## config.mk

```make
export PLATFORM = ihp-sg13g2
export DESIGN_NAME = bw_seq_mult
export DESIGN_NICKNAME = d
export VERILOG_FILES = /design/src/rtl/bw_seq_mult.sv
export SDC_FILE = /design/constraint.sdc
export NUM_CORES = 1
export LEC_CHECK = 0
export BUFFER_PORTS_ARGS = -buffer_cell sg13g2_buf_2
export CORE_ASPECT_RATIO = 0.8
export CORE_MARGIN = 20
export CORE_UTILIZATION = 40
export CTS_CLUSTER_DIAMETER = 50
export CTS_CLUSTER_SIZE = 4
export DETAILED_ROUTE_END_ITERATION = 10
export HOLD_SLACK_MARGIN = 0.03
export PLACE_DENSITY_LB_ADDON = 0.25
export SLEW_MARGIN = 30
export SYNTH_ARGS = -nofsm -noshare
export SYNTH_HDL_FRONTEND = slang
export SYNTH_SLANG_ARGS = --single-unit
```

## constraint.sdc

```tcl
create_clock -name clk -period 2.18 [get_ports clk]
set_clock_uncertainty 0.2 [all_clocks]
set_input_delay 0.436 -clock clk [delete_from_list [all_inputs] [get_ports clk]]
set_output_delay 0.436 -clock clk [all_outputs]
set_load 0.05 [all_outputs]
```

## src/rtl/bw_seq_mult.sv

```systemverilog
// Iterative signed Baugh-Wooley multiplier: one partial-product row per clock, 2N-bit product.
// Optional BW_EARLY_ZERO_EN: a zero operand at accept completes on the accept edge with p=0.
module bw_seq_mult #(
   parameter int N = 5
) (
   input  logic           clk,
   input  logic           rs,
   input  logic           start,
   input  logic [N-1:0]   a,
   input  logic [N-1:0]   b,
   output logic           busy,
   output logic           done,
   output logic [2*N-1:0] p
);

   localparam int unsigned IW = $clog2(N);
   localparam logic [IW-1:0] LAST = IW'(N - 1);
   // Baugh-Wooley correction constant folded into the accumulator seed.
   localparam logic [2*N-1:0] ACC_INIT = ((2*N)'(1) << N) | ((2*N)'(1) << (2*N - 1));

   typedef enum logic [1:0] {
      IDLE,
      RUN,
      DONE
   } state_t;

   state_t         state;
   logic [N-1:0]   a_r;
   logic [N-1:0]   b_r;
   logic [IW-1:0]  idx;
   logic [2*N-1:0] acc;

   logic [N-1:0]   pp;
   logic [N-1:0]   row;
   logic [2*N-1:0] addend;
   logic [2*N-1:0] acc_next;

   // Sign-weighted terms are inverted; on the last row the roles swap.
   always_comb begin
      pp = a_r & {N{b_r[idx]}};
      if (idx == LAST)
         row = {pp[N-1], ~pp[N-2:0]};
      else
         row = {~pp[N-1], pp[N-2:0]};
      addend   = {{N{1'b0}}, row} << idx;
      acc_next = acc + addend;
   end

   always_ff @(posedge clk) begin
      if (rs) begin
         state <= IDLE;
         busy  <= 1'b0;
         done  <= 1'b0;
         p     <= '0;
         idx   <= '0;
         acc   <= '0;
         a_r   <= '0;
         b_r   <= '0;
      end else begin
         case (state)
            IDLE, DONE: begin
               done <= 1'b0;
               if (start) begin
                  a_r <= a;
                  b_r <= b;
                  acc <= ACC_INIT;
                  idx <= '0;
`ifdef BW_EARLY_ZERO_EN
                  if ((a == '0) || (b == '0)) begin
                     p     <= '0;
                     done  <= 1'b1;
                     state <= DONE;
                  end else begin
                     busy  <= 1'b1;
                     state <= RUN;
                  end
`else
                  busy  <= 1'b1;
                  state <= RUN;
`endif
               end else begin
                  state <= IDLE;
               end
            end
            RUN: begin
               acc <= acc_next;
               if (idx == LAST) begin
                  p     <= acc_next;
                  busy  <= 1'b0;
                  done  <= 1'b1;
                  state <= DONE;
               end else begin
                  idx <= idx + IW'(1);
               end
            end
            default: state <= IDLE;
         endcase
      end
   end

endmodule

```

==> results of run 1 <==
## power breakdown
part           switching, mW  internal, mW  total, mW
combinational          0.104        0.0621      0.166
sequential            0.0169         0.945      0.962
clock                  0.168         0.156      0.324
## stage by stage
stage               worst slack (ns)  power, mW  instances
floorplan                     0.1440      1.075        329
global placement             0.05852      1.120        374
detailed placement          -0.02922      1.122        374
CTS                       0.00001443      1.450        391
global route                 -0.2070      1.510        398
finish                      -0.07166      1.451        398
## synthesized netlist by cell type (2+ instances only)
master / number / share of area [%]
and2_1: 4 / 0.86
nor2b_2: 2 / 0.60
nand4_1: 3 / 0.77
nor4_1: 4 / 1.0
xor2_1: 6 / 2.1
o21ai_1: 24 / 5.2
nor2_1: 25 / 4.3
a21o_1: 3 / 0.90
nor3_1: 9 / 1.9
or4_1: 2 / 0.69
dfrbpq_1: 37 / 43
a21oi_1: 28 / 6.0
nor2b_1: 4 / 0.86
xnor2_1: 12 / 4.1
a221oi_1: 6 / 2.1
nand3_1: 15 / 3.2
a22oi_1: 13 / 3.3
buf_1: 10 / 1.7
nand3b_1: 2 / 0.60
a21oi_2: 2 / 0.69
nand2_1: 42 / 7.2
mux2_1: 2 / 0.86
mux2_2: 2 / 0.94
inv_1: 19 / 2.4
nand2b_1: 7 / 1.5
## state kept, by name, summed over array words and instances (netlist names)
| register | cells |
|---|---|
| b_r | 5 |
| p | 10 |
| state | 2 |
| acc | 10 |
| busy | 1 |
| done | 1 |
| idx | 3 |
| a_r | 5 |
## worst max-delay path, cell delays in order, from the launching register on
cell and delay, ns:
dfrbpq_2 0.22, mux2_2 0.20, and2_2 0.13, a221oi_1 0.18, buf_2 0.13, o21ai_1 0.07, buf_1 0.09, nand3_1 0.05
a22oi_1 0.07, buf_2 0.13, buf_1 0.09, nor2_2 0.07, xnor2_1 0.18, a21o_1 0.18, a21oi_2 0.07, nor2_1 0.06
## routing by layer
metal | global-route usage [%] | vias up | wire length (um)
Metal3 | 10.19 | 45 | 4013
Metal2 | 13.93 | 1020 | 4491
Metal1 | - | 1215 | -
Metal4 | 0.04492 | 0 | 271
Metal5 | 0 | - | 0
## area by class of cell
| class | instances | share of cell area (%) |
|---|---|---|
| multi-input combinational | 223 | 43.62 |
| sequential | 37 | 35.14 |
| timing repair buffer | 70 | 11.21 |
| tie | 37 | 5.186 |
| clock buffer | 9 | 2.523 |
| inverter | 19 | 1.997 |
| clock inverter | 3 | 0.3153 |
## worst paths after layout
path	slack [ns]	startpoint	cells past startpoint	endpoint
min	0.09	p[5]	2	p[5]
max reg2reg	-0.07	idx[1]	15	acc[6]
min reg2reg	0.09	p[5]	2	p[5]
max	-0.07	idx[1]	15	acc[6]
## logic make-up (layout without fill, tap and decap cells)
kind of cell | count (synthesis) | count (layout)
AO/OA/AOI/OAI | 76 | 76
XOR/XNOR | 18 | 18
buffers and inverters | 32 | 101
flip-flops | 37 | 37
multiplexers | 4 | 4
other | 1 | 37
AND/OR/NAND/NOR | 125 | 125
## what timing repair did
item,in CTS,in global routing
endpoints found under the setup margin,6,11
pin swaps,6,18
setup buffers,5,8
resized for setup,4,18
==> impl_metrics.json, run 1 <==
{
  "synth_flop_cell": "dfrbpq_1",
  "multi_input_area_um2": 2259,
  "crit_path_end_kind": "register",
  "grt_pass1_wl_mm": 13.87,
  "via_count": 2280,
  "drive_above_1_share_pct": 17.34,
  "postCtsHoldBufs": 0,
  "drt_iter0_markers": 130,
  "wire_per_inst_um": 22.05,
  "areaGrowthSynthToFinish_pct": 22.49,
  "tightest_slew_ns": 0.2762,
  "synth_compound_area_share_pct": 18.14,
  "fin_setup_tns_ns": -0.2229,
  "gr-total-overflow": 0,
  "antenna_found_initial": 0,
  "fmax_ghz": 0.4441,
  "syn_area_um2": 4228,
  "grt_util_all_layers_pct": 5.938,
  "cellPowerDensity_nw_per_um2": 280.2,
  "die_area_um2": 20440,
  "drv_fanout": 0,
  "ir_drop_mv": 5.017,
  "numCtsBuffers": 9,
  "maxCapViolCount": 0,
  "clock-root-buffer": "buf_4",
  "core-area_um2": 9974,
  "drcViolationCount": 0,
  "initial_core_util_pct": 42.39,
  "synth_cell_types": 35,
  "drv_slew": 0,
  "holdWs_ns": 0.08908,
  "postLayoutCellArea_um2": 5178,
  "grt_max_degree": 9,
  "fin_util_pct": 51.92,
  "yosys_warnings": 1,
  "htreeDepth": 3,
  "finalHoldViolations": 0,
  "failed_checks": "negative setup slack",
  "clk_pin_slew_worst_paths_ns": 0.04,
  "ant_nets": 0,
  "hold_class": "reg -> reg",
  "wl_mm": 8.777,
  "startpoint_type": "register",
  "setup_violations": 6,
  "die_w_um": 154.9,
  "post-route-period-util_pct": 103.3,
  "syn_area_per_cell_um2": 14.43,
  "tap_cells": 0,
  "io_buffers": 24,
  "antenna_cells": 0,
  "cp.required_ns": 2.08,
  "cp_max_fo": 6,
  "fp-row-count": 23,
  "grt_setup_unrepaired": "yes",
  "ys_ff_latch": 37,
  "seq_area_frac_synth_pct": 42.88,
  "yosys-mux-area-fraction_pct": 1.803,
  "layout_commonest_cell": "nand2_1",
  "crit_type": "reg -> reg",
  "period_needed_ns": 2.252,
  "outcome": "finished, violations left",
  "place_area_um2": 4837,
  "io_pins": 25,
  "clockBufferDepth": 2,
  "clkSinkCount": 37,
  "yosys.area_share.simple_pct": 25.54,
  "grt_pass1_vias": 2292,
  "leakagePower_nw": 315.1,
  "place_hpwl_mm": 6.638,
  "n_fill_cell": 600,
  "insertion_delay_ns": 0.23,
  "seq_area_um2": 1820,
  "first_pass_iters": 4,
  "syn_inst": 293,
  "final_cell_mix": "40 x nand2_1, 38 x buf_1, 37 x tiehi",
  "relSlewSlack_pct": 88.98,
  "synth_comb_area_leader": "simple AND/OR/NAND/NOR gates",
  "synth_xor_area_share_pct": 6.181,
  "fin_nets": 410,
  "viasPerCell": 5.729,
  "arrival_ns": 2.15,
  "gp_congestion": 0.4708,
  "die_h_um": 132.0,
  "setup_ws_ns": -0.07166,
  "tritoncts": "built"
}
Power figures use the tool's default switching activity.
==> run 2: changes to the inputs <==
==> constraint.sdc (replaced) <==
create_clock -name clk -period 2.18 [get_ports clk]
set_clock_uncertainty 0.2 [all_clocks]
set_input_delay 0.327 -clock clk [delete_from_list [all_inputs] [get_ports clk]]
set_output_delay 0.327 -clock clk [all_outputs]
set_load 0.05 [all_outputs]
==> run 2 against run 1 <==
Via count decreased by 1.7%. Critical endpoint is now acc[7]. Cell count fell by 1.0%. Final area is 1.2% lower. Die area unchanged. Highest routed layer is now Metal5. Sequential share of layout area up 0.40 points. The flow now finishes without violations. Worst hold slack got worse by 0.034 ns. Non-clock buffer count down 4. Combinational power shrank 4%. Total power fell by 0.31%. Clock power hardly changed. Critical path depth is 2 lower.
==> impl_metrics.json, run 2 (synthesized netlist as in run 1, its figures left out) <==
{
  "cp_max_fo": 6,
  "insertion_delay_ns": 0.24,
  "post-route-period-util_pct": 97.52,
  "clkSinkCount": 37,
  "io_buffers": 24,
  "crit_path_end_kind": "register",
  "via_count": 2241,
  "fp-row-count": 23,
  "postLayoutCellArea_um2": 5115,
  "path_cells": "nor2_2 > and2_2 > a21oi_2 > a221oi_1 > a22oi_1 > a22oi_1 > buf_2 > buf_1 > nor3_2 > a21oi_2 > xor2_1 > a21oi_1 > o21ai_1",
  "drv_fanout": 0,
  "ant_nets": 0,
  "gp_congestion": 0.4683,
  "period_needed_ns": 2.126,
  "postCtsHoldBufs": 0,
  "grt_pass1_wl_mm": 13.45,
  "grt_max_degree": 9,
  "wire_per_inst_um": 21.70,
  "first_pass_iters": 4,
  "cpMaxStageDelayCell": "dfrbpq_1",
  "clk_pin_slew_worst_paths_ns": 0.06,
  "place_hpwl_mm": 6.617,
  "grt_util_all_layers_pct": 5.825,
  "final_cells": 394,
  "core-area_um2": 9974,
  "hold_class": "in -> reg",
  "drcViolationCount": 0,
  "relSlewSlack_pct": 87.66,
  "initial_core_util_pct": 42.39,
  "drt_iter0_markers": 122,
  "place_area_um2": 4835,
  "areaGrowthSynthToFinish_pct": 20.99,
  "finalPower_mw": 1.447,
  "n_fill_cell": 600,
  "reg_top3": "acc (10), p (10)",
  "multi_input_area_um2": 2244,
  "io_pins": 25,
  "layout_commonest_cell": "nand2_1",
  "max_stage_delay_ns": 0.24,
  "tap_cells": 0,
  "placedCellCount": 374,
  "drive_above_1_share_pct": 15.99,
  "crit_type": "reg -> reg",
  "cellPowerDensity_nw_per_um2": 282.8,
  "numCtsBuffers": 9,
  "htreeDepth": 3,
  "antenna_found_initial": 0,
  "critPathTopFamily": "compound AO/OA/AOI/OAI gates",
  "die_area_um2": 20440,
  "leakagePower_nw": 319.4,
  "gr-total-overflow": 0,
  "setup_violations": 0,
  "fin_nets": 406,
  "startpoint_type": "register",
  "drv_slew": 0,
  "viasPerCell": 5.688,
  "die_h_um": 132.0,
  "clockBufferDepth": 2,
  "cp.required_ns": 2.08,
  "clock-root-buffer": "buf_4",
  "tritoncts": "built",
  "outcome": "completed",
  "fin_setup_tns_ns": 0,
  "finalHoldViolations": 0,
  "tightest_slew_ns": 0.3093,
  "grt_setup_unrepaired": "yes",
  "die_w_um": 154.9,
  "ir_drop_mv": 2.540,
  "final_cell_mix": "41 x nand2_1, 37 x tiehi, 36 x buf_1",
  "maxCapViolCount": 0,
  "arrival_ns": 2.03,
  "grt_pass1_vias": 2233,
  "wl_mm": 8.550,
  "cp_num_buf_inv": 2,
  "holdWs_ns": 0.05556,
  "antenna_cells": 0,
  "seq_area_um2": 1818,
  "fmax_ghz": 0.4704
}
run 2: area by class of cell:
class | instances | share of cell area (%)
Multi-Input combinational cell | 223 | 43.88
Sequential cell | 37 | 35.54
Timing Repair Buffer | 66 | 10.43
Tie cell | 37 | 5.250
Clock buffer | 9 | 2.554
Inverter | 19 | 2.022
Clock inverter | 3 | 0.3193
run 2: path summary, 6_finish.rpt:
kind              endpoint  cells after the start   start  slack [ns]
hold reg to reg       p[8]                      2    p[8]        0.09
setup / recovery    acc[7]                     13  idx[2]        0.05
hold / removal      b_r[1]                      3    b[1]        0.06
setup reg to reg    acc[7]                     13  idx[2]        0.05
run 2: tightest hold or removal path, stage by stage:
cell and delay [ns]:
buf_2 0.06, nand2_1 0.03, a21oi_1 0.05
run 2: report_power, final:
group          total (mW)  switching [mW]  internal [mW]
combinational       0.160           0.100         0.0599
sequential          0.961          0.0168          0.945
clock               0.325           0.169          0.155
run 2: routing by layer:
metal,GRT usage [%],up-vias,wire [um]
Metal5,0.08720,-,37
Metal4,0.2471,2,329
Metal3,9.883,51,3848
Metal1,-,1204,-
Metal2,13.50,984,4335
run 2: repair_timing:
action | in CTS | in global routing
gates resized for setup | 0 | 18
endpoints found under the setup margin | 3 | 9
pin swaps | 1 | 17
setup buffers | 2 | 6
run 2: through the flow:
stage	setup WS [ns]	util, %
after floorplan	0.1440	-
after global placement	0.05287	48.48
after detailed placement	0.002447	48.48
after CTS	-0.007891	50.10
after global routing	-0.04397	51.28
final	0.05396	51.28
==> run 3: changes to the inputs <==
--- a/config.mk
+++ b/config.mk
@@ -8,12 +8,12 @@
 export BUFFER_PORTS_ARGS = -buffer_cell sg13g2_buf_2
 export CORE_ASPECT_RATIO = 0.8
 export CORE_MARGIN = 20
-export CORE_UTILIZATION = 40
+export CORE_UTILIZATION = 54
 export CTS_CLUSTER_DIAMETER = 50
 export CTS_CLUSTER_SIZE = 4
 export DETAILED_ROUTE_END_ITERATION = 10
 export HOLD_SLACK_MARGIN = 0.03
-export PLACE_DENSITY_LB_ADDON = 0.25
+export PLACE_DENSITY = 0.78
 export SLEW_MARGIN = 30
 export SYNTH_ARGS = -nofsm -noshare
 export SYNTH_HDL_FRONTEND = slang
==> run 3 against run 2 <==
Non-clock buffer count fell by 2. Maximum frequency fell by 2.0%. Worst hold slack improved by 0.011 ns. Clock-buffer cell count did not move. Wire length rose by 1.5%. Combinational power barely moved. Worst setup slack got worse by 0.043 ns. Critical endpoint unchanged. Highest routed layer is now Metal4.
==> impl_metrics.json, run 3 (synthesized netlist as in run 1, its figures left out) <==
{
  "antenna_cells": 0,
  "arrival_ns": 2.06,
  "r2r-end": "acc[7]",
  "numCtsBuffers": 9,
  "maxCapViolCount": 0,
  "die_area_um2": 16550,
  "grt_pass1_vias": 2264,
  "startpoint_type": "register",
  "drv_fanout": 0,
  "post-route-period-util_pct": 99.47,
  "wl_mm": 8.675,
  "outcome": "completed",
  "layout_commonest_cell": "nand2_1",
  "switching_share_pct": 19.38,
  "ant_nets": 0,
  "reg_top3": "acc (10), p (10)",
  "cellPowerDensity_nw_per_um2": 282.2,
  "placedCellCount": 369,
  "switching_power_mw": 0.2789,
  "die_w_um": 138.9,
  "viasPerCell": 6.026,
  "clockBufferDepth": 2,
  "io_pins": 25,
  "final_cells": 392,
  "cp.required_ns": 2.07,
  "hold_class": "in -> reg",
  "insertion_delay_ns": 0.23,
  "htreeDepth": 3,
  "ir_drop_mv": 3.583,
  "relSlewSlack_pct": 85.63,
  "wire_per_inst_um": 22.13,
  "place_hpwl_mm": 6.701,
  "fp-row-count": 20,
  "tightest_slew_ns": 0.3604,
  "drcViolationCount": 0,
  "period_needed_ns": 2.169,
  "drv_slew": 0,
  "drive_above_1_share_pct": 15.31,
  "power_frac_comb_pct": 11.3,
  "drt_iter0_markers": 137,
  "hp-start": "b[2]",
  "gr-total-overflow": 0,
  "seqPwrFrac_pct": 66.8,
  "finalPower_mw": 1.439,
  "clock-root-buffer": "buf_4",
  "tap_cells": 0,
  "cp_max_fo": 7,
  "via_count": 2362,
  "leakagePower_nw": 164.1,
  "tritoncts": "built",
  "hold_depth": 3,
  "finalHoldViolations": 0,
  "grt_max_degree": 9,
  "r2r_start": "idx[1]",
  "worstRegToRegCells": 13,
  "grt_util_all_layers_pct": 7.360,
  "first_pass_iters": 4,
  "gp_congestion": 0.4869,
  "clkSinkCount": 37,
  "areaGrowthSynthToFinish_pct": 20.60,
  "crit_type": "reg -> reg",
  "grt_pass1_wl_mm": 13.84,
  "whs_endpoint": "b_r[2]",
  "initial_core_util_pct": 56.83,
  "antenna_found_initial": 0,
  "crit_path_end_kind": "register",
  "pwr-share-clk_pct": 22.0,
  "fin_nets": 404,
  "p_int_mw": 1.160,
  "final_cell_mix": "41 x nand2_1, 37 x tiehi, 35 x buf_1",
  "postCtsHoldBufs": 0,
  "clk_pin_slew_worst_paths_ns": 0.04,
  "core-area_um2": 7439,
  "grt_setup_unrepaired": "yes",
  "fmax_ghz": 0.4611,
  "die_h_um": 119.1,
  "reg2reg_slack_ns": 0.01,
  "io_buffers": 24,
  "setup_violations": 0
}
run 3: worst max path at each step:
stage / start / to / slack [ns] / cells after the start
floorplan: idx[1] / acc[8] / 0.14 / 13
global placement: idx[1] / acc[8] / 0.06 / 11
detailed placement: idx[2] / acc[8] / -0.10 / 11
CTS: idx[1] / acc[8] / 0.02 / 12
global route: idx[1] / acc[7] / -0.09 / 13
finish: idx[1] / acc[7] / 0.01 / 13
run 3: critical path: stages (launching register included):
cell	delay, ns
dfrbpq_2	0.21
mux2_2	0.17
and2_2	0.14
buf_1	0.09
a21oi_2	0.06
a221oi_1	0.21
a22oi_1	0.15
a22oi_1	0.12
buf_4	0.15
o21ai_1	0.08
a21oi_2	0.08
xor2_1	0.17
a21oi_1	0.10
o21ai_1	0.11
run 3: what timing repair did:
action,in CTS,in global routing
setup buffers,2,9
pin swaps,2,13
gates resized for setup,2,12
endpoints found under the setup margin,8,9
run 3: cell type report:
| cell class | instances | area (um^2) |
|---|---|---|
| Fill cell | 396 | 2341 |
| Inverter | 19 | 103.4 |
| Clock inverter | 3 | 16.33 |
| Multi-Input combinational cell | 223 | 2239 |
| Timing Repair Buffer | 64 | 522.5 |
| Clock buffer | 9 | 130.6 |
| Tie cell | 37 | 268.5 |
| Sequential cell | 37 | 1818 |
run 3: power by group through the flow:
stage	clock (mW)	combinational, mW	sequential, mW
after global placement	0	0.143	0.970
final	0.316	0.162	0.961
after global routing	0.353	0.178	0.961
after CTS	0.326	0.150	0.959
after floorplan	0	0.106	0.969
after detailed placement	0	0.148	0.971
run 3: per-layer routing:
layer	GRT usage (%)	vias up	routed length (um)
Metal5	0	-	0
Metal4	0.08618	0	491
Metal3	11.35	102	3710
Metal2	19.07	1061	4474
Metal1	-	1199	-
run 3: stage by stage:
| stage | utilization [%] | hold WS (ns) | area (um^2) | setup slack [ns] | setup TNS (ns) |
|---|---|---|---|---|---|
| finish | 68.54 | 0.06701 | 5098 | 0.01145 | 0 |
| global route | 68.54 | 0.04248 | 5098 | -0.09177 | -0.4289 |
| CTS | 66.90 | 0.05352 | 4977 | 0.01738 | 0 |
| detailed placement | 64.54 | 0.07681 | 4801 | -0.1001 | -0.5184 |
| global placement | 64.54 | 0.07375 | 4801 | 0.05768 | 0 |
| floorplan | - | 0.09755 | 4489 | 0.1440 | 0 |
